This run uses the IHP SG13G2 PDK with a modified .lib file. The gates' delay, capacitance and power values were changed, so the results differ from those of the original IHP SG13G2. The other PDK files (.lef, .gds, wire RC) are unchanged.

## src/rtl/cdb_arbiter_pkg.sv

```systemverilog
// cdb_arbiter_pkg: shared widths and CDB source encodings for the CDB arbiter slice.
package cdb_arbiter_pkg;
  localparam int RBID = 4;
  localparam int RLEN = 32;
  localparam logic CDB_SRC_ALU = 1'b0;
  localparam logic CDB_SRC_LSB = 1'b1;
endpackage

```

## src/rtl/cdb_queue.sv

```systemverilog
// cdb_queue: circular FIFO holding results that lost CDB arbitration.
module cdb_queue #(
  parameter int W = 36,
  parameter int DEPTH = 2
) (
  input  logic         clk,
  input  logic         rst,
  input  logic         clear,
  input  logic         push,
  input  logic         pop,
  input  logic [W-1:0] wdata,
  output logic [W-1:0] head,
  output logic         empty,
  output logic         full
);
  localparam int PW = DEPTH > 1 ? $clog2(DEPTH) : 1;
  localparam int CW = $clog2(DEPTH) + 1;
  logic [PW-1:0] hd_q, hd_d, tl_q, tl_d;
  logic [CW-1:0] cnt_q, cnt_d;
  logic [W-1:0] mem_q [DEPTH];
  logic [W-1:0] mem_d [DEPTH];
  function automatic logic [PW-1:0] inc(input logic [PW-1:0] p);
    return p == PW'(DEPTH - 1) ? '0 : p + PW'(1);
  endfunction
  always_comb begin
    mem_d = mem_q;
    if (push) mem_d[tl_q] = wdata;
    hd_d = pop ? inc(hd_q) : hd_q;
    tl_d = push ? inc(tl_q) : tl_q;
    cnt_d = cnt_q + CW'(push) - CW'(pop);
  end
  always_ff @(posedge clk) begin
    if (rst || clear) begin
      hd_q <= '0;
      tl_q <= '0;
      cnt_q <= '0;
    end else begin
      hd_q <= hd_d;
      tl_q <= tl_d;
      cnt_q <= cnt_d;
    end
  end
  always_ff @(posedge clk) mem_q <= mem_d;
  assign head = mem_q[hd_q];
  assign empty = cnt_q == '0;
  assign full = cnt_q == CW'(DEPTH);
endmodule

```

## src/rtl/cdb_arbiter.sv

```systemverilog
// cdb_arbiter: round-robin sharing of the CDB between ALU and LSB results, with per-source overflow queues.
module cdb_arbiter
  import cdb_arbiter_pkg::*;
#(
  parameter int RBW = RBID,
  parameter int DW = RLEN,
  parameter int QDEPTH = 2
) (
  input  logic           clk,
  input  logic           rst,
  input  logic           rdy,
  input  logic           flush,
  input  logic           alu_valid,
  input  logic [RBW-1:0] alu_idx,
  input  logic [DW-1:0]  alu_val,
  output logic           alu_ready,
  input  logic           lsb_valid,
  input  logic [RBW-1:0] lsb_idx,
  input  logic [DW-1:0]  lsb_val,
  output logic           lsb_ready,
  output logic           cdb_valid,
  output logic [RBW-1:0] cdb_idx,
  output logic [DW-1:0]  cdb_val,
  output logic           cdb_src
);
  localparam int EW = RBW + DW;
  logic go, alu_acc, lsb_acc, alu_cand, lsb_cand, win_lsb, any;
  logic alu_push, alu_pop, lsb_push, lsb_pop;
  logic alu_empty, alu_full, lsb_empty, lsb_full;
  logic [EW-1:0] alu_head, lsb_head, alu_ent, lsb_ent;
  logic cdb_valid_q, cdb_valid_d, cdb_src_q, cdb_src_d, rr_last_q, rr_last_d;
  logic [EW-1:0] cdb_ent_q, cdb_ent_d;
  cdb_queue #(.W(EW), .DEPTH(QDEPTH)) u_alu_q (
    .clk(clk), .rst(rst), .clear(flush), .push(alu_push), .pop(alu_pop),
    .wdata({alu_idx, alu_val}), .head(alu_head), .empty(alu_empty), .full(alu_full)
  );
  cdb_queue #(.W(EW), .DEPTH(QDEPTH)) u_lsb_q (
    .clk(clk), .rst(rst), .clear(flush), .push(lsb_push), .pop(lsb_pop),
    .wdata({lsb_idx, lsb_val}), .head(lsb_head), .empty(lsb_empty), .full(lsb_full)
  );
  // A queued head always outranks this cycle's input so per-source order stays FIFO.
  always_comb begin
    go = rdy && !flush;
    alu_ready = go && !alu_full;
    lsb_ready = go && !lsb_full;
    alu_acc = alu_valid && alu_ready;
    lsb_acc = lsb_valid && lsb_ready;
    alu_cand = !alu_empty || alu_acc;
    lsb_cand = !lsb_empty || lsb_acc;
    alu_ent = alu_empty ? {alu_idx, alu_val} : alu_head;
    lsb_ent = lsb_empty ? {lsb_idx, lsb_val} : lsb_head;
    win_lsb = lsb_cand && (!alu_cand || rr_last_q == CDB_SRC_ALU);
    any = alu_cand || lsb_cand;
    alu_pop = go && !alu_empty && !win_lsb;
    lsb_pop = go && !lsb_empty && win_lsb;
    alu_push = alu_acc && !(alu_empty && !win_lsb);
    lsb_push = lsb_acc && !(lsb_empty && win_lsb);
    cdb_valid_d = rdy ? any : cdb_valid_q;
    cdb_ent_d = rdy && any ? (win_lsb ? lsb_ent : alu_ent) : cdb_ent_q;
    cdb_src_d = rdy && any ? win_lsb : cdb_src_q;
    rr_last_d = rdy && alu_cand && lsb_cand ? win_lsb : rr_last_q;
  end
  always_ff @(posedge clk) begin
    if (rst || flush) begin
      cdb_valid_q <= 1'b0;
      cdb_ent_q <= '0;
      cdb_src_q <= CDB_SRC_ALU;
      rr_last_q <= CDB_SRC_LSB;
    end else begin
      cdb_valid_q <= cdb_valid_d;
      cdb_ent_q <= cdb_ent_d;
      cdb_src_q <= cdb_src_d;
      rr_last_q <= rr_last_d;
    end
  end
  assign cdb_valid = cdb_valid_q;
  assign {cdb_idx, cdb_val} = cdb_ent_q;
  assign cdb_src = cdb_src_q;
endmodule

```

## config.mk

```make
export PLATFORM = ihp-sg13g2
export DESIGN_NAME = cdb_arbiter
export DESIGN_NICKNAME = d
export VERILOG_FILES = /design/src/rtl/cdb_arbiter_pkg.sv /design/src/rtl/cdb_queue.sv /design/src/rtl/cdb_arbiter.sv
export SDC_FILE = /design/constraint.sdc
export NUM_CORES = 1
export LEC_CHECK = 0
export ABC_CLOCK_PERIOD_IN_PS = 1300
export BUFFER_PORTS_ARGS = -buffer_cell sg13g2_buf_2
export CORE_MARGIN = 24
export CORE_UTILIZATION = 31
export CTS_BUF_LIST = sg13g2_buf_4 sg13g2_buf_8
export DETAILED_ROUTE_END_ITERATION = 6
export LIB_FILES = /design/modified/sg13g2_stdcell_typ_1p20V_25C.lib
export PLACE_DENSITY_LB_ADDON = 0.2
export SETUP_SLACK_MARGIN = 0.1
export SLEW_MARGIN = 20
export SYNTH_ARGS = -nofsm -noshare
export SYNTH_HDL_FRONTEND = slang
export SYNTH_SLANG_ARGS = --single-unit
```

## constraint.sdc

```tcl
create_clock -name clk -period 1.3 [get_ports clk]
set_input_delay 0.065 -clock clk [delete_from_list [all_inputs] [get_ports clk]]
set_output_delay 0.065 -clock clk [all_outputs]
set_load 0.03 [all_outputs]
```

## ihp-sg13g2_excerpts/config.mk

```make
# Some lines of ihp-sg13g2/config.mk
# A value set with ?= is a default, which the design's own settings replace.
export DONT_USE_CELLS += \
sg13g2_lgcp_1 \
sg13g2_sighold \
sg13g2_slgcp_1 \
sg13g2_dfrbp_2
export IO_PLACER_V ?= Metal2
export IO_PLACER_H ?= Metal3
export MIN_ROUTING_LAYER    ?= Metal2
export MAX_ROUTING_LAYER    ?= Metal5
```

## ihp-sg13g2_excerpts/tech.lef

```lef
# Some lines of ihp-sg13g2/lef/sg13g2_tech.lef
LAYER Metal2
  TYPE ROUTING ;
  DIRECTION VERTICAL ;
  PITCH 0.48 ;
  WIDTH 0.20 ;
END Metal2
LAYER Metal3
  TYPE ROUTING ;
  DIRECTION HORIZONTAL ;
  PITCH 0.42 ;
  WIDTH 0.20 ;
END Metal3
LAYER Metal4
  TYPE ROUTING ;
  DIRECTION VERTICAL ;
  PITCH 0.48 ;
  WIDTH 0.20 ;
END Metal4
LAYER Metal5
  TYPE ROUTING ;
  DIRECTION HORIZONTAL ;
  PITCH 0.42 ;
  WIDTH 0.20 ;
END Metal5
# Some lines of ihp-sg13g2/lef/sg13g2_stdcell.lef
SITE CoreSite
  CLASS CORE ;
  SIZE 0.48 BY 3.78 ;
END CoreSite
```

## ihp-sg13g2_excerpts/setRC.tcl

```tcl
# Some lines of ihp-sg13g2/setRC.tcl
# Resistance in kohm and capacitance in pF, per um of wire. Final timing uses extracted values instead.
set_layer_rc -layer Metal2 -resistance 2.53519E-03 -capacitance 1.69121E-04
set_layer_rc -layer Metal3 -resistance 1.54329E-03 -capacitance 1.82832E-04
set_layer_rc -layer Metal4 -resistance 6.31424E-04 -capacitance 1.66454E-04
set_layer_rc -layer Metal5 -resistance 6.84051E-04 -capacitance 8.57431E-05
set_wire_rc -signal -resistance 2.07259E-03 -capacitance 1.73072E-04
set_wire_rc -clock -resistance 2.48603E-03 -capacitance 1.44812E-04
```

## ihp-sg13g2_excerpts/modified/cells.lib

```liberty
/* Modified .lib (not the original IHP SG13G2 values) */
/* Excerpt of the modified library that the flow read. It holds, for a selection of cell families,
   the type with the most total area after synthesis (run 1). Some cells of the worst setup path
   after layout (run 1) are included. Some of that path's arcs have their delay table, with only the
   index points near the path's slews and loads. Where several tables fit an arc's edges, the
   slowest sets its delay; tables that set no delay on this path are left out. Further tables are
   examples, with their first few index points only. Other cells, attributes and tables are omitted.
   */
/* /design/modified/sg13g2_stdcell_typ_1p20V_25C.lib (modified) */
library (sg13g2_stdcell_typ_1p20V_25C) {
  delay_model : table_lookup;
  capacitive_load_unit (1,pf);
  leakage_power_unit : "1pW";
  time_unit : "1ns";
  voltage_unit : "1V";
  nom_voltage : 1.2;
  power_lut_template (POWER_7x7ds1) {
    variable_1 : input_transition_time;
    variable_2 : total_output_net_capacitance;
  }
  lu_table_template (TIMING_DELAY_7x7ds1) {
    variable_1 : input_net_transition;
    variable_2 : total_output_net_capacitance;
  }
  power_lut_template (passive_POWER_7x1ds1) {
    variable_1 : input_transition_time;
  }
  cell (sg13g2_a21oi_1) {
    area : 9.072;
    cell_leakage_power : 133.938;
    pin (Y) {
      direction : "output";
      function : "!((A1*A2)+B1)";
      timing () {
        related_pin : "A1";
        timing_sense : negative_unate;
        timing_type : combinational;
        cell_rise (TIMING_DELAY_7x7ds1) {
          index_1 ("0.0186, 0.0966, 0.174");
          index_2 ("0.001, 0.0234");
          values ( \
            "0.0370591, 0.141175", \
            "0.0573918, 0.166818", \
            "0.0685219, 0.188377" \
          );
        }
      }
      internal_power () {
        related_pin : "B1";
        rise_power (POWER_7x7ds1) {
          index_1 ("0.0186, 0.0966, 0.174");
          index_2 ("0.001, 0.0234");
          values ( \
            "0.00257959, 0.00309428", \
            "0.00251122, 0.00280801", \
            "0.00268836, 0.00271996" \
          );
        }
      }
    }
    pin (A1) {
      direction : "input";
      capacitance : 0.00274267;
    }
    pin (A2) {
      direction : "input";
      capacitance : 0.00277504;
    }
    pin (B1) {
      direction : "input";
      capacitance : 0.00261924;
    }
  }
  cell (sg13g2_and2_1) {
    area : 9.072;
    cell_leakage_power : 155.499;
    pin (X) {
      direction : "output";
      function : "(A*B)";
    }
    pin (A) {
      direction : "input";
      capacitance : 0.00211032;
    }
    pin (B) {
      direction : "input";
      capacitance : 0.00210498;
    }
  }
  cell (sg13g2_and2_2) {
    area : 10.8864;
    pin (X) {
      direction : "output";
      function : "(A*B)";
      timing () {
        related_pin : "A";
        timing_sense : positive_unate;
        timing_type : combinational;
        cell_rise (TIMING_DELAY_7x7ds1) {
          index_1 ("0.0186, 0.0966, 0.174");
          index_2 ("0.001, 0.0468");
          values ( \
            "0.0623813, 0.121529", \
            "0.0900159, 0.149804", \
            "0.109795, 0.17103" \
          );
        }
      }
    }
    pin (A) {
      direction : "input";
      capacitance : 0.00210707;
    }
    pin (B) {
      direction : "input";
      capacitance : 0.00211917;
    }
  }
  cell (sg13g2_buf_1) {
    area : 7.2576;
    cell_leakage_power : 118.039;
    pin (X) {
      direction : "output";
      function : "A";
      timing () {
        related_pin : "A";
        timing_sense : positive_unate;
        timing_type : combinational;
        cell_rise (TIMING_DELAY_7x7ds1) {
          index_1 ("0.0186, 0.0966");
          index_2 ("0.001, 0.0234");
          values ( \
            "0.0497009, 0.115315", \
            "0.0829743, 0.149228" \
          );
        }
      }
    }
    pin (A) {
      direction : "input";
      capacitance : 0.00194652;
    }
  }
  cell (sg13g2_dfrbpq_1) {
    area : 48.9888;
    cell_leakage_power : 495.201;
    pin (Q) {
      direction : "output";
      function : "IQ";
      timing () {
        related_pin : "CLK";
        timing_sense : non_unate;
        timing_type : rising_edge;
        cell_fall (TIMING_DELAY_7x7ds1) {
          index_1 ("0.0186, 0.0966");
          index_2 ("0.001, 0.0234, 0.039");
          values ( \
            "0.171256, 0.232121, 0.270541", \
            "0.213002, 0.274007, 0.312579" \
          );
        }
      }
    }
    pin (CLK) {
      direction : "input";
      capacitance : 0.00301895;
      internal_power () {
        rise_power (passive_POWER_7x1ds1) {
          index_1 ("0.0186, 0.0966, 0.174");
          values ( \
            "0.0114887, 0.0110869, 0.0111144" \
          );
        }
      }
    }
    pin (D) {
      direction : "input";
      capacitance : 0.00154739;
    }
    pin (RESET_B) {
      direction : "input";
      capacitance : 0.00554446;
    }
    ff (IQ,IQN) {
      clear : "RESET_B'";
      clocked_on : "CLK";
      next_state : "D";
    }
  }
  cell (sg13g2_inv_1) {
    area : 5.4432;
    cell_leakage_power : 68.0435;
    pin (Y) {
      direction : "output";
      function : "!(A)";
      timing () {
        related_pin : "A";
        timing_sense : negative_unate;
        timing_type : combinational;
        cell_rise (TIMING_DELAY_7x7ds1) {
          index_1 ("0.0186, 0.0966, 0.174");
          index_2 ("0.001, 0.0234");
          values ( \
            "0.0222099, 0.0916887", \
            "0.0430201, 0.137569", \
            "0.053416, 0.173912" \
          );
        }
      }
    }
    pin (A) {
      direction : "input";
      capacitance : 0.00278143;
    }
  }
  cell (sg13g2_mux2_1) {
    area : 18.144;
    cell_leakage_power : 399.069;
    pin (X) {
      direction : "output";
      function : "(!S*A0)+(S*A1)";
      timing () {
        related_pin : "S";
        timing_sense : negative_unate;
        timing_type : combinational;
        when : "(A0 * !A1)";
        cell_fall (TIMING_DELAY_7x7ds1) {
          index_1 ("0.0186, 0.0966, 0.174");
          index_2 ("0.001, 0.0234");
          values ( \
            "0.101183, 0.149419", \
            "0.125554, 0.173738", \
            "0.141084, 0.189182" \
          );
        }
      }
      internal_power () {
        related_pin : "S";
        rise_power (POWER_7x7ds1) {
          index_1 ("0.0186, 0.0966");
          index_2 ("0.001, 0.0234");
          values ( \
            "0.00698911, 0.00728217", \
            "0.00691878, 0.00719698" \
          );
        }
      }
    }
    pin (A0) {
      direction : "input";
      capacitance : 0.00275274;
    }
    pin (A1) {
      direction : "input";
      capacitance : 0.00285576;
    }
    pin (S) {
      direction : "input";
      capacitance : 0.00499981;
    }
  }
  cell (sg13g2_nand2_1) {
    area : 7.2576;
    cell_leakage_power : 129.993;
    pin (Y) {
      direction : "output";
      function : "!(A*B)";
      timing () {
        related_pin : "A";
        timing_sense : negative_unate;
        timing_type : combinational;
        cell_rise (TIMING_DELAY_7x7ds1) {
          index_1 ("0.0186, 0.0966, 0.174");
          index_2 ("0.001, 0.0234, 0.039");
          values ( \
            "0.0197647, 0.0755685, 0.113184", \
            "0.0380239, 0.112676, 0.151633", \
            "0.047136, 0.142078, 0.185688" \
          );
        }
      }
    }
    pin (A) {
      direction : "input";
      capacitance : 0.00259734;
    }
    pin (B) {
      direction : "input";
      capacitance : 0.00268031;
    }
  }
  cell (sg13g2_nor2b_1) {
    area : 9.072;
    cell_leakage_power : 160.217;
    pin (Y) {
      direction : "output";
      function : "!(A+!B_N)";
    }
    pin (A) {
      direction : "input";
      capacitance : 0.00266037;
    }
    pin (B_N) {
      direction : "input";
      capacitance : 0.002062;
    }
  }
  cell (sg13g2_nor3_2) {
    area : 16.3296;
    pin (Y) {
      direction : "output";
      function : "!(A+B+C)";
      timing () {
        related_pin : "B";
        timing_sense : negative_unate;
        timing_type : combinational;
        cell_fall (TIMING_DELAY_7x7ds1) {
          index_1 ("0.0186, 0.0966");
          index_2 ("0.001, 0.0468");
          values ( \
            "0.0181973, 0.0553265", \
            "0.0371087, 0.0881363" \
          );
        }
      }
    }
    pin (A) {
      direction : "input";
      capacitance : 0.00524132;
    }
    pin (B) {
      direction : "input";
      capacitance : 0.00523414;
    }
    pin (C) {
      direction : "input";
      capacitance : 0.00507038;
    }
  }
  cell (sg13g2_o21ai_1) {
    area : 9.072;
    cell_leakage_power : 203.89;
    pin (Y) {
      direction : "output";
      function : "!((A1+A2)*B1)";
      timing () {
        related_pin : "A1";
        timing_sense : negative_unate;
        timing_type : combinational;
        cell_rise (TIMING_DELAY_7x7ds1) {
          index_1 ("0.0186, 0.0966, 0.174");
          index_2 ("0.001, 0.0234");
          values ( \
            "0.0741941, 0.248226", \
            "0.105837, 0.284196", \
            "0.126411, 0.314979" \
          );
        }
      }
    }
    pin (A1) {
      direction : "input";
      capacitance : 0.00273096;
    }
    pin (A2) {
      direction : "input";
      capacitance : 0.00270589;
    }
    pin (B1) {
      direction : "input";
      capacitance : 0.0025998;
    }
  }
  cell (sg13g2_or2_1) {
    area : 9.072;
    cell_leakage_power : 140.172;
    pin (X) {
      direction : "output";
      function : "(A+B)";
      timing () {
        related_pin : "A";
        timing_sense : positive_unate;
        timing_type : combinational;
        cell_rise (TIMING_DELAY_7x7ds1) {
          index_1 ("0.0186, 0.0966");
          index_2 ("0.001, 0.0234");
          values ( \
            "0.0434024, 0.0942026", \
            "0.0720184, 0.123222" \
          );
        }
      }
    }
    pin (A) {
      direction : "input";
      capacitance : 0.00261688;
    }
    pin (B) {
      direction : "input";
      capacitance : 0.00243495;
    }
  }
  cell (sg13g2_tiehi) {
    area : 7.2576;
    cell_leakage_power : 57.4854;
    pin (L_HI) {
      direction : "output";
      function : "1";
    }
  }
  cell (sg13g2_xnor2_1) {
    area : 14.5152;
    cell_leakage_power : 296.046;
    pin (Y) {
      direction : "output";
      function : "!(A^B)";
      timing () {
        related_pin : "A";
        timing_sense : non_unate;
        timing_type : combinational;
        cell_rise (TIMING_DELAY_7x7ds1) {
          index_1 ("0.0186, 0.0966");
          index_2 ("0.001, 0.0234, 0.039");
          values ( \
            "0.0495005, 0.169638, 0.251476", \
            "0.0745634, 0.198911, 0.28108" \
          );
        }
      }
    }
    pin (A) {
      direction : "input";
      capacitance : 0.00511583;
    }
    pin (B) {
      direction : "input";
      capacitance : 0.00463036;
    }
  }
}
```

# results with the modified .lib
; Word-level counts from Yosys, hierarchy flattened
; Cells that the tools add are included.
[totals]
reg_bits = 191
in_bits = 78
output_inout_bits = 40
wordCells = 89
[classes]
addsub = 8
order_cmp = 6
eq_ne = 2
n_mux = 19
bitwise = 5
n_reduce_logical = 35
[op_table]
columns = cell, n
row1 = 36-bit 2-to-1 mux, 11
row2 = 72-bit bitwise mux, 2
row3 = 36-bit demux with 1-bit select, 2
row4 = 1-bit logical AND, 19
row5 = 1-bit zero test, 9
row6 = 2-bit greater-or-equal comparator (second input constant), 4
row7 = 1-bit NOT with 2-bit output, 4
row8 = 1-bit logical OR, 5
row9 = 1-bit adder (second input constant), 4
row10 = 2-bit by 1-bit adder with 2-bit output, 2
row11 = 2-bit equality test (second input constant), 2
row12 = 2-bit zero test, 2
row13 = 2-bit by 1-bit < comparator with 1-bit output (second input constant), 2
row14 = 1-bit 2-to-1 mux, 4
row15 = 2-bit by 1-bit subtractor with 2-bit output, 2
row16 = 1-bit NOT, 1

; Longest topological paths before layout
; Gate-level depths: netlist (run 1).
[depth]
word_depth = 14
depth_mapped = 10
depth_no_buf = 5

; Cells and area by module
; Synthesis (run 1) repeated with hierarchy kept, for this count alone.
[unflattened]
cells_unflattened = 867
hier_area_um2 = 18085.8
[modules_own_cells]
columns = module, instances, cells_per_inst, area_per_inst_um2
row1 = cdb_queue, 2, 216, 6306.8
row2 = cdb_arbiter, 1, 435, 5472.2

; Least setup slack after synthesis (run 1)
; OpenSTA, ideal clock, no wires.
[synth_path]
path_kind = flip-flop to flip-flop
startpoint = register u_lsb_q.cnt_q[0]
endpoint = register u_alu_q.mem_q[10] (netlist bit)
setup_ns = 0.132
arrival_ns = 0.939
path_slack_ns = 0.229
path_stages_with_launch = 10
path_cell_list = dfrbpq_1 buf_2 nor2_1 and2_1 buf_4 nor3_2 o21ai_1 buf_8 buf_16 mux2_1
[synth_between]
elab_chain_cells = 10
elab_cells_between_ends = 12
[synth_rtl]
columns = element, line
row1 = "start, declared", cdb_queue.sv:19  ; logic [CW-1:0] cnt_q, cnt_d;
row2 = "start signal, assigned", cdb_queue.sv:40  ; cnt_q <= cnt_d;
row3 = 2-bit equality test, cdb_queue.sv:46  ; assign full = cnt_q == CW'(DEPTH);
row4 = 1-bit zero test, cdb_arbiter.sv:45  ; lsb_ready = go && !lsb_full;
row5 = 1-bit logical AND, cdb_arbiter.sv:45
row6 = 1-bit logical AND, cdb_arbiter.sv:47  ; lsb_acc = lsb_valid && lsb_ready;
row7 = 1-bit logical OR *, cdb_arbiter.sv:49  ; lsb_cand = !lsb_empty || lsb_acc;
row8 = 1-bit logical AND *, cdb_arbiter.sv:52  ; win_lsb = lsb_cand && (!alu_cand || rr_last_q == CDB_SRC_ALU);
row9 = 1-bit zero test *, cdb_arbiter.sv:56  ; alu_push = alu_acc && !(alu_empty && !win_lsb);
row10 = 1-bit logical AND *, cdb_arbiter.sv:56
row11 = 1-bit zero test *, cdb_arbiter.sv:56
row12 = 1-bit logical AND *, cdb_arbiter.sv:56
row13 = "end signal, assigned", cdb_queue.sv:43  ; always_ff @(posedge clk) mem_q <= mem_d;
row14 = "end, declared", cdb_queue.sv:20  ; logic [W-1:0] mem_q [DEPTH];
; Every way passes the cells marked *; elsewhere a longest branch is shown, timed or not.
; A chain may end at the register's enable or synchronous reset.

; Worst setup path after layout (run 1)
[layout_path]
startpoint = register u_lsb_q.cnt_q[1]
endpoint = register u_alu_q.mem_q[25] (netlist bit)
; Same word-level chain as after synthesis.

; Cells and area after synthesis (run 1), for the excerpt's cell types
[synth_cells_by_type]
columns = cell_type, n, total_area_um2
row1 = dfrbpq_1, 191, 9356.9
row2 = mux2_1, 146, 2649.0
row3 = a21oi_1, 152, 1378.9
row4 = o21ai_1, 83, 753.0
row5 = nor2b_1, 74, 671.3
row6 = buf_1, 46, 333.8
row7 = nand2_1, 39, 283.0
row8 = inv_1, 8, 43.5
row9 = and2_1, 4, 36.3
row10 = nor3_2, 2, 32.7
row11 = xnor2_1, 2, 29.0
row12 = or2_1, 3, 27.2
row13 = tiehi, 1, 7.3
row14 = types not in the excerpt (17), 155, 2032.1
row15 = all cells, 906, 17634.1

; Worst setup path after layout (run 1), arc by arc
; Extracted parasitics: loads include the wires, and delays are computed at the effective capacitance, not at the whole load.
[layout_path_start]
path_kind = flip-flop to flip-flop
launch_clk_at_ns = 0.2950
[layout_arcs]
columns = cell_type, arc, edges, input_wire_delay_ns, input_slew_ns, output_load_pF, arc_delay_ns
row1 = dfrbpq_1, CLK to Q, rise to fall, 0.0000, 0.0297, 0.0089, 0.1986
row2 = nor2_2, A to Y, fall to rise, 0.0001, 0.0400, 0.0241, 0.0815
row3 = and2_2, A to X, rise to rise, 0.0003, 0.0802, 0.0125, 0.0992
row4 = nor3_2, B to Y, rise to fall, 0.0001, 0.0336, 0.0196, 0.0379
row5 = o21ai_1, A1 to Y, fall to rise, 0.0003, 0.0365, 0.0112, 0.1612
row6 = buf_2, A to X, rise to rise, 0.0001, 0.1586, 0.0336, 0.1642
row7 = buf_1, A to X, rise to rise, 0.0002, 0.0802, 0.0034, 0.0829
row8 = buf_2, A to X, rise to rise, 0.0000, 0.0260, 0.0078, 0.0699
row9 = mux2_1, S to X, rise to fall, 0.0001, 0.0275, 0.0043, 0.1111
[layout_capture]
arrival_ns = 1.3028
required_ns = 1.4727
path_slack_ns = 0.1699

# results with the modified .lib
==> impl_metrics.csv, run 1 <==
group,metric,value,unit
worst_setup_path,crit_fanout,5,
cts,clock_latency,300,ps
worst_setup_path,r2r-end,"u_alu_q.mem_q[25]",
layout,nets,1495,
worst_setup_path,cp-end-kind,"flop",
synthesis,netlist.top_cell.by_area,"dfrbpq_1",
grt,grt_max_degree,17,
cts,cts-root-buf,"buf_8",
floorplanning,dieArea,82090,µm²
outcome,outcome,"finished with violations",
sta,fanout_violations,1,
worst_hold_path,min_path_cells,3,
grt,overflow,0,
worst_hold_path,min_from,"lsb_valid",
floorplanning,std_cell_rows,62,
synthesis,synthTopCellsByCount,"191 x dfrbpq_1, 152 x a21oi_1, 146 x mux2_1, 83 x o21ai_1, 74 x nor2b_1",
route,ant_nets,0,
synthesis,ys_top_cells_by_area,"dfrbpq_1 53%, mux2_1 15%, a21oi_1 7.8%",
worst_setup_path,crit_arrival,1300,ps
grt,track_usage,6.232,%
synthesis,synth-seq-cells,191,
placement,dpl_worst_slack,25.77,ps
sta,worst_pin_slew,300.4,ps
cts,clk_path_buf_depth,3,
worst_setup_path,cp-start-kind,"flop",
sta,finalSetupViolCount,0,
worst_setup_path,ff2ff_setup_slack,170,ps
route,firstDrtPassIters,4,
route,wire_per_inst,27.43,µm
synthesis,synth_top_flop_cell,"dfrbpq_1",
grt,grt_pass1_wl,57500,µm
synthesis,ys_warn_count,1,
sta,skew,7.298,ps
worst_setup_path,r2r_cells,8,
layout,final-seq-area,9366,µm²
route,vias_per_cell,5.406,
synthesis,yosysSeqAreaShare,53.06,%
synthesis,syn-instance-count,906,
worst_hold_path,hold_path_class,"primary input to flop",
route,wl_metal4,661,µm
route,top_layer,"Metal5",
grt,antenna_found_initial,0,
power,power_density,604.3,nW/µm²
sta,max-slew-margin-rel,88.02,%
route,initialDrtViolationCount,254,
power,ir_drop,6.087,mV
cts,cts_sinks,191,
route,drcViolationCount,0,
cts,cts_buffers,49,
floorplanning,die_x,286.5,µm
placement,gp_congestion,0.4817,
synthesis,synth_top_area_share,53.06,%
route,wirelength_metal2,19520,µm
synthesis,yosys.cell_types.count,30,
floorplanning,io-pin-count,118,
run,drv_cap,0,
synthesis,yosysMostFrequentCell,"dfrbpq_1",
floorplanning,tap_cells,0,
cts,h-tree-depth,5,
layout,nFillCells,3455,
worst_setup_path,cp.required,1470,ps
placement,hpwlAfterDp,30740,µm
sta,layout_setup_ws,169.9,ps
synthesis,synthesis.area,17630,µm²
layout,num_antenna_cells,0,
layout,syn2layout_area_growth,29.20,%
grt,grt_pass1_vias,8323,
floorplanning,die_h,286.5,µm
layout,final_area,22780,µm²
floorplanning,core_area,55800,µm²
worst_setup_path,r2r_start,"u_lsb_q.cnt_q[1]",
floorplanning,initial_core_util,31.60,%
sta,drv_slew,0,
sta,period_minus_slack,1130,ps
power,p_leak,2218,nW
worst_hold_path,holdPathEnd,"u_lsb_q.cnt_q[0]",
sta,fmax,0.8848,GHz
placement,port_buffers,117,
route,wl_metal3,18640,µm
sta,finalHoldViolations,0,
layout,multiInputGateArea,7089,µm²
cts,clkTransAtPathRegs,30,ps
sta,rsz0062_at_grt,"no",
route,num_vias,7655,
worst_setup_path,path_class,"flop to flop",
placement,placed_area,20120,µm²
route,drt_wl_total,38840,µm
synthesis,syn_area_per_cell,19.46,µm²
cts,cts_tree,"built",
outcome,violations,"fanout limit",
layout,drive_gt1_share,17.73,%
sta,period_share,86.93,%
timing repair:
item                       CTS  global route
hold endpoints to repair   149             0
resized for setup           16            49
setup endpoints to repair   76           160
gates cloned                 0             0
hold buffers                73             0
setup buffers                2             9
pin swaps                    2            11
cell usage in the layout, fill, tap and decap left out, types with 3 or more instances in the layout:
cell type      instances
nand3b_1               3
nor3_1                 3
buf_8                 51
nand3_1                6
nand2_1               38
o21ai_1               83
buf_1                 97
mux2_1               146
dlygate4sd3_1         73
a221oi_1              38
buf_4                 22
and2_1                 3
nor2_1                47
nor4_1                 4
inv_1                  7
nor2b_1               74
tiehi                191
dfrbpq_1             186
a21oi_1              152
buf_2                163
dfrbpq_2               5
state kept, by name (all words and copies together), names as in the netlist:
signal	flops
u_lsb_q.mem_q	72
u_alu_q.cnt_q	2
u_alu_q.hd_q	1
u_lsb_q.hd_q	1
u_alu_q.tl_q	1
cdb_src	1
u_lsb_q.cnt_q	2
u_alu_q.mem_q	72
cdb_ent_q	36
u_lsb_q.tl_q	1
cdb_valid	1
rr_last_q	1
worst max-delay path, cell delays in order (launching register included):
cell and delay (ps):
dfrbpq_1 200, nor2_2 80, and2_2 100, nor3_2 40, o21ai_1 160, buf_2 160, buf_1 80, buf_2 70
mux2_1 110
metal layers:
metal,global-route usage [%],vias up
Metal1,-,4211
Metal2,14.09,3363
Metal3,11.06,79
Metal4,0.05232,2
Metal5,0,-
cell families after synthesis:
kind of cell	after synthesis	synth area share, %
buffers and inverters	94	6.781
AO/OA/AOI/OAI	279	15.65
XOR/XNOR	2	0.1646
multiplexers	146	15.02
AND/OR/NAND/NOR	193	9.281
other	1	0.04116
flip-flops	191	53.06
how the worst max path moves through the flow:
stage,startpoint,to,slack (ps),cells after the start
global route,u_lsb_q.cnt_q[1],cdb_ent_q[9],90,8
global placement,lsb_valid,u_alu_q.mem_q[27],-6,8
floorplan,u_lsb_q.cnt_q[0],u_alu_q.mem_q[10],230,9
detailed placement,u_lsb_q.cnt_q[0],cdb_ent_q[16],30,8
CTS,u_lsb_q.cnt_q[0],u_alu_q.mem_q[65],80,7
finish,u_lsb_q.cnt_q[1],u_alu_q.mem_q[25],170,8
power by group:
group | switching [mW] | total [mW] | internal [mW]
clock | 1.70 | 3.46 | 1.76
sequential | 0.151 | 9.15 | 9.00
combinational | 0.598 | 1.16 | 0.566
cell type report:
| cell class | count | area share, % |
|---|---|---|
| repair buffers | 356 | 16.36 |
| flip-flops and latches | 191 | 41.11 |
| tie cells | 191 | 6.084 |
| clock buffers | 50 | 5.137 |
| inverters | 8 | 0.1991 |
| multi-input cells | 620 | 31.11 |
per-stage QoR:
step / TNS, ps / utilization, % / hold WS, ps / power (mW) / instances
after CTS: 0 / 40.40 / 16.15 / 13.87 / 1407
after detailed placement: 0 / 36.06 / 249.7 / 10.28 / 1282
after global placement: -6.342 / 36.06 / 250.9 / 10.28 / 1282
after global routing: 0 / 40.83 / 16.00 / 14.32 / 1416
after floorplan: 0 / - / 173.9 / 9.919 / 1096
final: 0 / 40.83 / 41.00 / 13.77 / 1416
(Power assumes the default switching activity.)
==> inputs of run 2 (changes only) <==
- ABC_CLOCK_PERIOD_IN_PS: 1300 -> 1400
- clock period: 1.3 -> 1.4 ns (I/O delays scaled with it)
# results with the modified .lib
==> run 2 against run 1 <==
The flow still finishes with violations (fanout limit). Hold slack gained 0.66 ps. Total power decreased by 7.2%. Sequential share of layout area grew 0.48 points. Cell area down 1.2%. Global-route usage hardly changed. Final cell count shrank 1.3%. Flip-flop and latch count stayed put. Die area unchanged. Combinational power fell by 8%. Critical path depth up 1. Wire length decreased by 0.87%. Critical endpoint is now u_alu_q.mem_q[62]. Largest cell class unchanged. Highest routed layer is now Metal4.
==> impl_metrics.csv, run 2 (same netlist as run 1, synthesis figures left out) <==
group,metric,value,unit
outcome,outcome,"finished with violations",
outcome,violations,"fanout limit",
sta,period_share,89.43,%
worst_setup_path,cp.required,1570,ps
run,drv_cap,0,
placement,dpl_worst_slack,80.31,ps
sta,layout_setup_ws,148.0,ps
grt,grt_pass1_wl,57770,µm
route,num_vias,7717,
floorplanning,io-pin-count,118,
placement,port_buffers,117,
route,initialDrtViolationCount,306,
worst_setup_path,crit_fanout,8,
layout,nFillCells,3489,
floorplanning,tap_cells,0,
grt,grt_pass1_vias,8297,
worst_hold_path,hold_path_class,"primary input to flop",
worst_setup_path,crit_arrival,1420,ps
layout,syn2layout_area_growth,27.65,%
floorplanning,std_cell_rows,62,
placement,hpwlAfterDp,30120,µm
power,p_leak,2228,nW
route,wire_per_inst,27.56,µm
sta,skew,6.110,ps
layout,num_antenna_cells,0,
power,p_sw,2.264,mW
worst_setup_path,cp-start-kind,"primary input",
grt,grt_max_degree,17,
sta,worst_pin_slew,264.5,ps
layout,layout.cells.non_filler,1397,
power,pwr-share-clk,25.1,%
sta,max-slew-margin-rel,89.45,%
route,wirelength_metal2,19890,µm
worst_setup_path,cp-end-kind,"flop",
floorplanning,initial_core_util,31.60,%
sta,finalSetupViolCount,0,
route,wl_metal3,18140,µm
worst_setup_path,path_class,"primary input to flop",
route,firstDrtPassIters,4,
sta,rsz0062_at_grt,"yes",
layout,final_core_util,40.34,%
layout,nets,1476,
grt,antenna_found_initial,0,
power,p_total,12.77,mW
sta,finalHoldViolations,0,
power,ir_drop,6.822,mV
floorplanning,die_x,286.5,µm
layout,drive_gt1_share,16.11,%
grt,track_usage,6.202,%
grt,overflow,0,
sta,setup_tns,0,ps
cts,cts_buffers,49,
floorplanning,dieArea,82090,µm²
power,p_int,10.51,mW
route,drcViolationCount,0,
route,vias_per_cell,5.524,
sta,fmax,0.7987,GHz
cts,clk_path_buf_depth,3,
cts,cts_tree,"built",
route,drt_wl_total,38500,µm
layout,reg_top3,"u_alu_q.mem_q: 72 flops, u_lsb_q.mem_q: 72 flops, cdb_ent_q: 36 flops",
cts,clkTransAtPathRegs,30,ps
power,pwr-share-comb,8.4,%
route,ant_nets,0,
placement,dp_cells,1269,
power,power_density,567.4,nW/µm²
sta,period_minus_slack,1252,ps
cts,cts-root-buf,"buf_8",
placement,gp_congestion,0.4679,
cts,h-tree-depth,5,
floorplanning,core_area,55800,µm²
power,pwr-share-seq,66.6,%
route,wl_metal4,477,µm
sta,drv_slew,0,
power,p_sw_share,17.72,%
layout,final_cell_mix,"191 x tiehi, 188 x dfrbpq_1, 156 x buf_2",
floorplanning,die_h,286.5,µm
sta,fanout_violations,1,
cts,cts_sinks,191,
layout,layout_commonest_cell,"tiehi",
cts,clock_latency,300,ps
run 2: worst paths after layout:
kind	startpoint	end	slack, ps	cells past startpoint
setup / recovery	lsb_valid	u_alu_q.mem_q[62]	150	9
hold / removal	rdy	rr_last_q	40	3
setup reg to reg	u_alu_q.cnt_q[0]	cdb_ent_q[8]	170	8
hold reg to reg	u_lsb_q.mem_q[36]	u_lsb_q.mem_q[36]	310	1
run 2: metal layers:
| metal | vias up | share of wire (%) | GRT usage (%) |
|---|---|---|---|
| Metal1 | 4173 | - | - |
| Metal2 | 3459 | 52 | 14.48 |
| Metal3 | 85 | 47 | 10.62 |
| Metal4 | 0 | 1.2 | 0.06802 |
| Metal5 | - | 0 | 0 |
run 2: through the flow:
| stage | instance area [µm²] | hold WS [ps] |
|---|---|---|
| 5_1_grt | 22510 | 20.45 |
| 4_1_cts | 22430 | 17.68 |
| 3_3_place_gp | 20020 | 256.7 |
| 3_5_place_dp | 20020 | 255.0 |
| 6_report | 22510 | 41.66 |
| 2_1_floorplan | 19010 | 178.9 |
run 2: what timing repair did:
action | CTS | global route
pin swaps | 0 | 3
setup buffers | 0 | 3
setup endpoints to repair | 10 | 135
resized for setup | 3 | 18
hold buffers | 75 | 0
endpoints found under the hold margin | 152 | 0
run 2: final cells by class:
cell class	instances	area, µm²	share of cell area (%)
multi-input cells	620	7087	31.48
repair buffers	337	3460	15.37
tie cells	191	1386	6.158
clock buffers	50	1170	5.199
flip-flops and latches	191	9362	41.59
inverters	8	43.55	0.1935
run 2: power groups by stage:
stage | logic, mW | clock network, mW | registers, mW
3_3_place_gp | 0.964 | 0 | 8.57
5_1_grt | 1.21 | 3.50 | 8.54
2_1_floorplan | 0.670 | 0 | 8.54
3_5_place_dp | 0.965 | 0 | 8.57
4_1_cts | 1.07 | 3.29 | 8.50
6_report | 1.07 | 3.20 | 8.50
run 2: critical path: stages:
cell	delay, ps
dlygate4sd3_1	350
buf_2	110
nand3b_1	160
and2_1	120
nor3_2	90
o21ai_1	80
buf_2	150
buf_2	170
mux2_1	120
==> inputs of run 3 (changes only) <==
==> constraint.sdc (replaced) <==
create_clock -name clk -period 1.4 [get_ports clk]
set_input_delay 0.14 -clock clk [delete_from_list [all_inputs] [get_ports clk]]
set_output_delay 0.14 -clock clk [all_outputs]
set_load 0.03 [all_outputs]
# results with the modified .lib
==> run 3 against run 2 <==
The flow still finishes with violations (fanout limit). Total power is 0.35% lower. Utilization is 0.79 points lower. Sequential power hardly changed. Hold slack worse by 15 ps. Maximum frequency is 4.2% higher. Final cell count is 2.0% lower. Count of clock-buffer cells in the layout stayed put. First-iteration DRC count is 6.5% lower. Via count is 2.5% lower. Clock power hardly changed. Wire length is 0.35% lower. Critical path depth is 2 lower.
==> impl_metrics.csv, run 3 (same netlist as run 1, synthesis figures left out) <==
group,metric,value,unit
cts,cts_buffers,49,
sta,skew,6.534,ps
worst_setup_path,cp-end-kind,"flop",
worst_setup_path,cpMaxStageDelayCell,"dfrbpq_1",
layout,reg_top3,"u_alu_q.mem_q: 72 flops, u_lsb_q.mem_q: 72 flops, cdb_ent_q: 36 flops",
sta,rsz0062_at_grt,"no",
placement,hpwlAfterDp,30340,µm
sta,period_share,85.81,%
grt,grt_max_degree,17,
sta,drv_slew,0,
cts,clock_latency,300,ps
sta,max-slew-margin-rel,90.06,%
floorplanning,dieArea,82090,µm²
worst_setup_path,cpPeakStageDelay,200,ps
sta,finalHoldViolations,0,
cts,cts_tree,"built",
sta,worst_pin_slew,249.3,ps
layout,syn2layout_area_growth,25.14,%
layout,drive_gt1_share,16.87,%
worst_setup_path,cp_common_cell,"buf_2",
sta,finalSetupViolCount,0,
grt,track_usage,6.099,%
grt,overflow,0,
floorplanning,std_cell_rows,62,
layout,num_antenna_cells,0,
route,firstDrtPassIters,4,
layout,final_cell_mix,"191 x tiehi, 190 x dfrbpq_1, 165 x buf_2",
route,wire_per_inst,28.03,µm
placement,gp_congestion,0.4744,
power,p_leak,2248,nW
floorplanning,tap_cells,0,
layout,layout_commonest_cell,"tiehi",
worst_setup_path,path_cells,"inv_1 -> a21oi_2 -> nor3_2 -> o21ai_1 -> buf_2 -> buf_2 -> mux2_1",
layout,nets,1448,
sta,period_minus_slack,1201,ps
power,ir_drop,10.79,mV
outcome,violations,"fanout limit",
sta,setup_tns,0,ps
cts,cts_sinks,191,
layout,layout.cells.non_filler,1369,
sta,fanout_violations,1,
grt,antenna_found_initial,0,
power,power_density,576.7,nW/µm²
outcome,outcome,"finished with violations",
worst_setup_path,crit_arrival,1370,ps
route,drt_wl_total,38370,µm
route,initialDrtViolationCount,286,
cts,cts-root-buf,"buf_8",
cts,clkTransAtPathRegs,30,ps
cts,h-tree-depth,5,
route,num_vias,7522,
route,ant_nets,0,
floorplanning,initial_core_util,31.60,%
floorplanning,io-pin-count,118,
floorplanning,die_x,286.5,µm
worst_setup_path,ff2ff_setup_slack,200,ps
floorplanning,die_h,286.5,µm
placement,port_buffers,117,
grt,grt_pass1_vias,8002,
run,drv_cap,0,
cts,clk_path_buf_depth,3,
grt,grt_pass1_wl,56200,µm
layout,nFillCells,3504,
worst_setup_path,cp.required,1570,ps
route,drcViolationCount,0,
worst_setup_path,crit_fanout,7,
sta,fmax,0.8324,GHz
worst_setup_path,path_class,"flop to flop",
floorplanning,core_area,55800,µm²
worst_hold_path,hold_path_class,"primary input to flop",
placement,dp_cells,1270,
route,vias_per_cell,5.495,
worst_setup_path,cp-start-kind,"flop",
[run 3: routing by layer]
layer	share of wire, %	wire, µm	GRT usage [%]
Metal5	0	0	0
Metal4	0.77	295	0.03139
Metal3	48	18510	10.93
Metal2	51	19560	13.68
[run 3: cell type report]
class,count,area [µm²],area share [%]
sequential,191,9359,42.41
inverter,8,43.55,0.1973
timing repair buffer,309,3021,13.69
clock buffer,50,1170,5.303
multi-input combinational,620,7087,32.12
tie,191,1386,6.282
[run 3: what timing repair did]
item / 4_1_cts / 5_1_grt
setup buffers: 0 / 3
resized for setup: 2 / 25
hold buffers: 12 / 34
setup endpoints to repair: 23 / 105
pin swaps: 0 / 4
endpoints found under the hold margin: 16 / 53
[run 3: report_power, final]
part           total (mW)  internal [mW]  switching [mW]
registers            8.50           8.35           0.150
clock network        3.19           1.63            1.56
logic                1.03          0.495           0.537
total                12.7           10.5            2.24
[run 3: final timing paths]
kind                                          end               from  cells past startpoint
worst max-delay path            u_alu_q.mem_q[19]          rr_last_q                      7
worst min-delay path            u_lsb_q.mem_q[36]         lsb_val[0]                      2
worst min register to register  u_alu_q.mem_q[44]  u_alu_q.mem_q[44]                      1
worst max register to register  u_alu_q.mem_q[19]          rr_last_q                      7
[run 3: worst max-delay path, delay by kind of cell, from the launching register on]
family | cells | cell delay [ps]
mux | 1 | 140
compound gates | 2 | 230
buf+inv | 3 | 450
simple gates | 1 | 50
flops | 1 | 200
[run 3: per-stage QoR]
step / util (%) / setup slack [ps] / hold WS (ps) / instance area [µm²] / total power, mW
3_5_place_dp: 35.90 / 27.80 / 298.7 / 20030 / 9.537
4_1_cts: 38.37 / 102.5 / 0.03950 / 21410 / 12.77
2_1_floorplan: - / 307.9 / 248.9 / 19010 / 9.210
5_1_grt: 39.55 / 106.4 / 0.01829 / 22070 / 13.22
6_report: 39.55 / 198.6 / 26.50 / 22070 / 12.73
3_3_place_gp: 35.90 / 51.90 / 296.1 / 20030 / 9.529
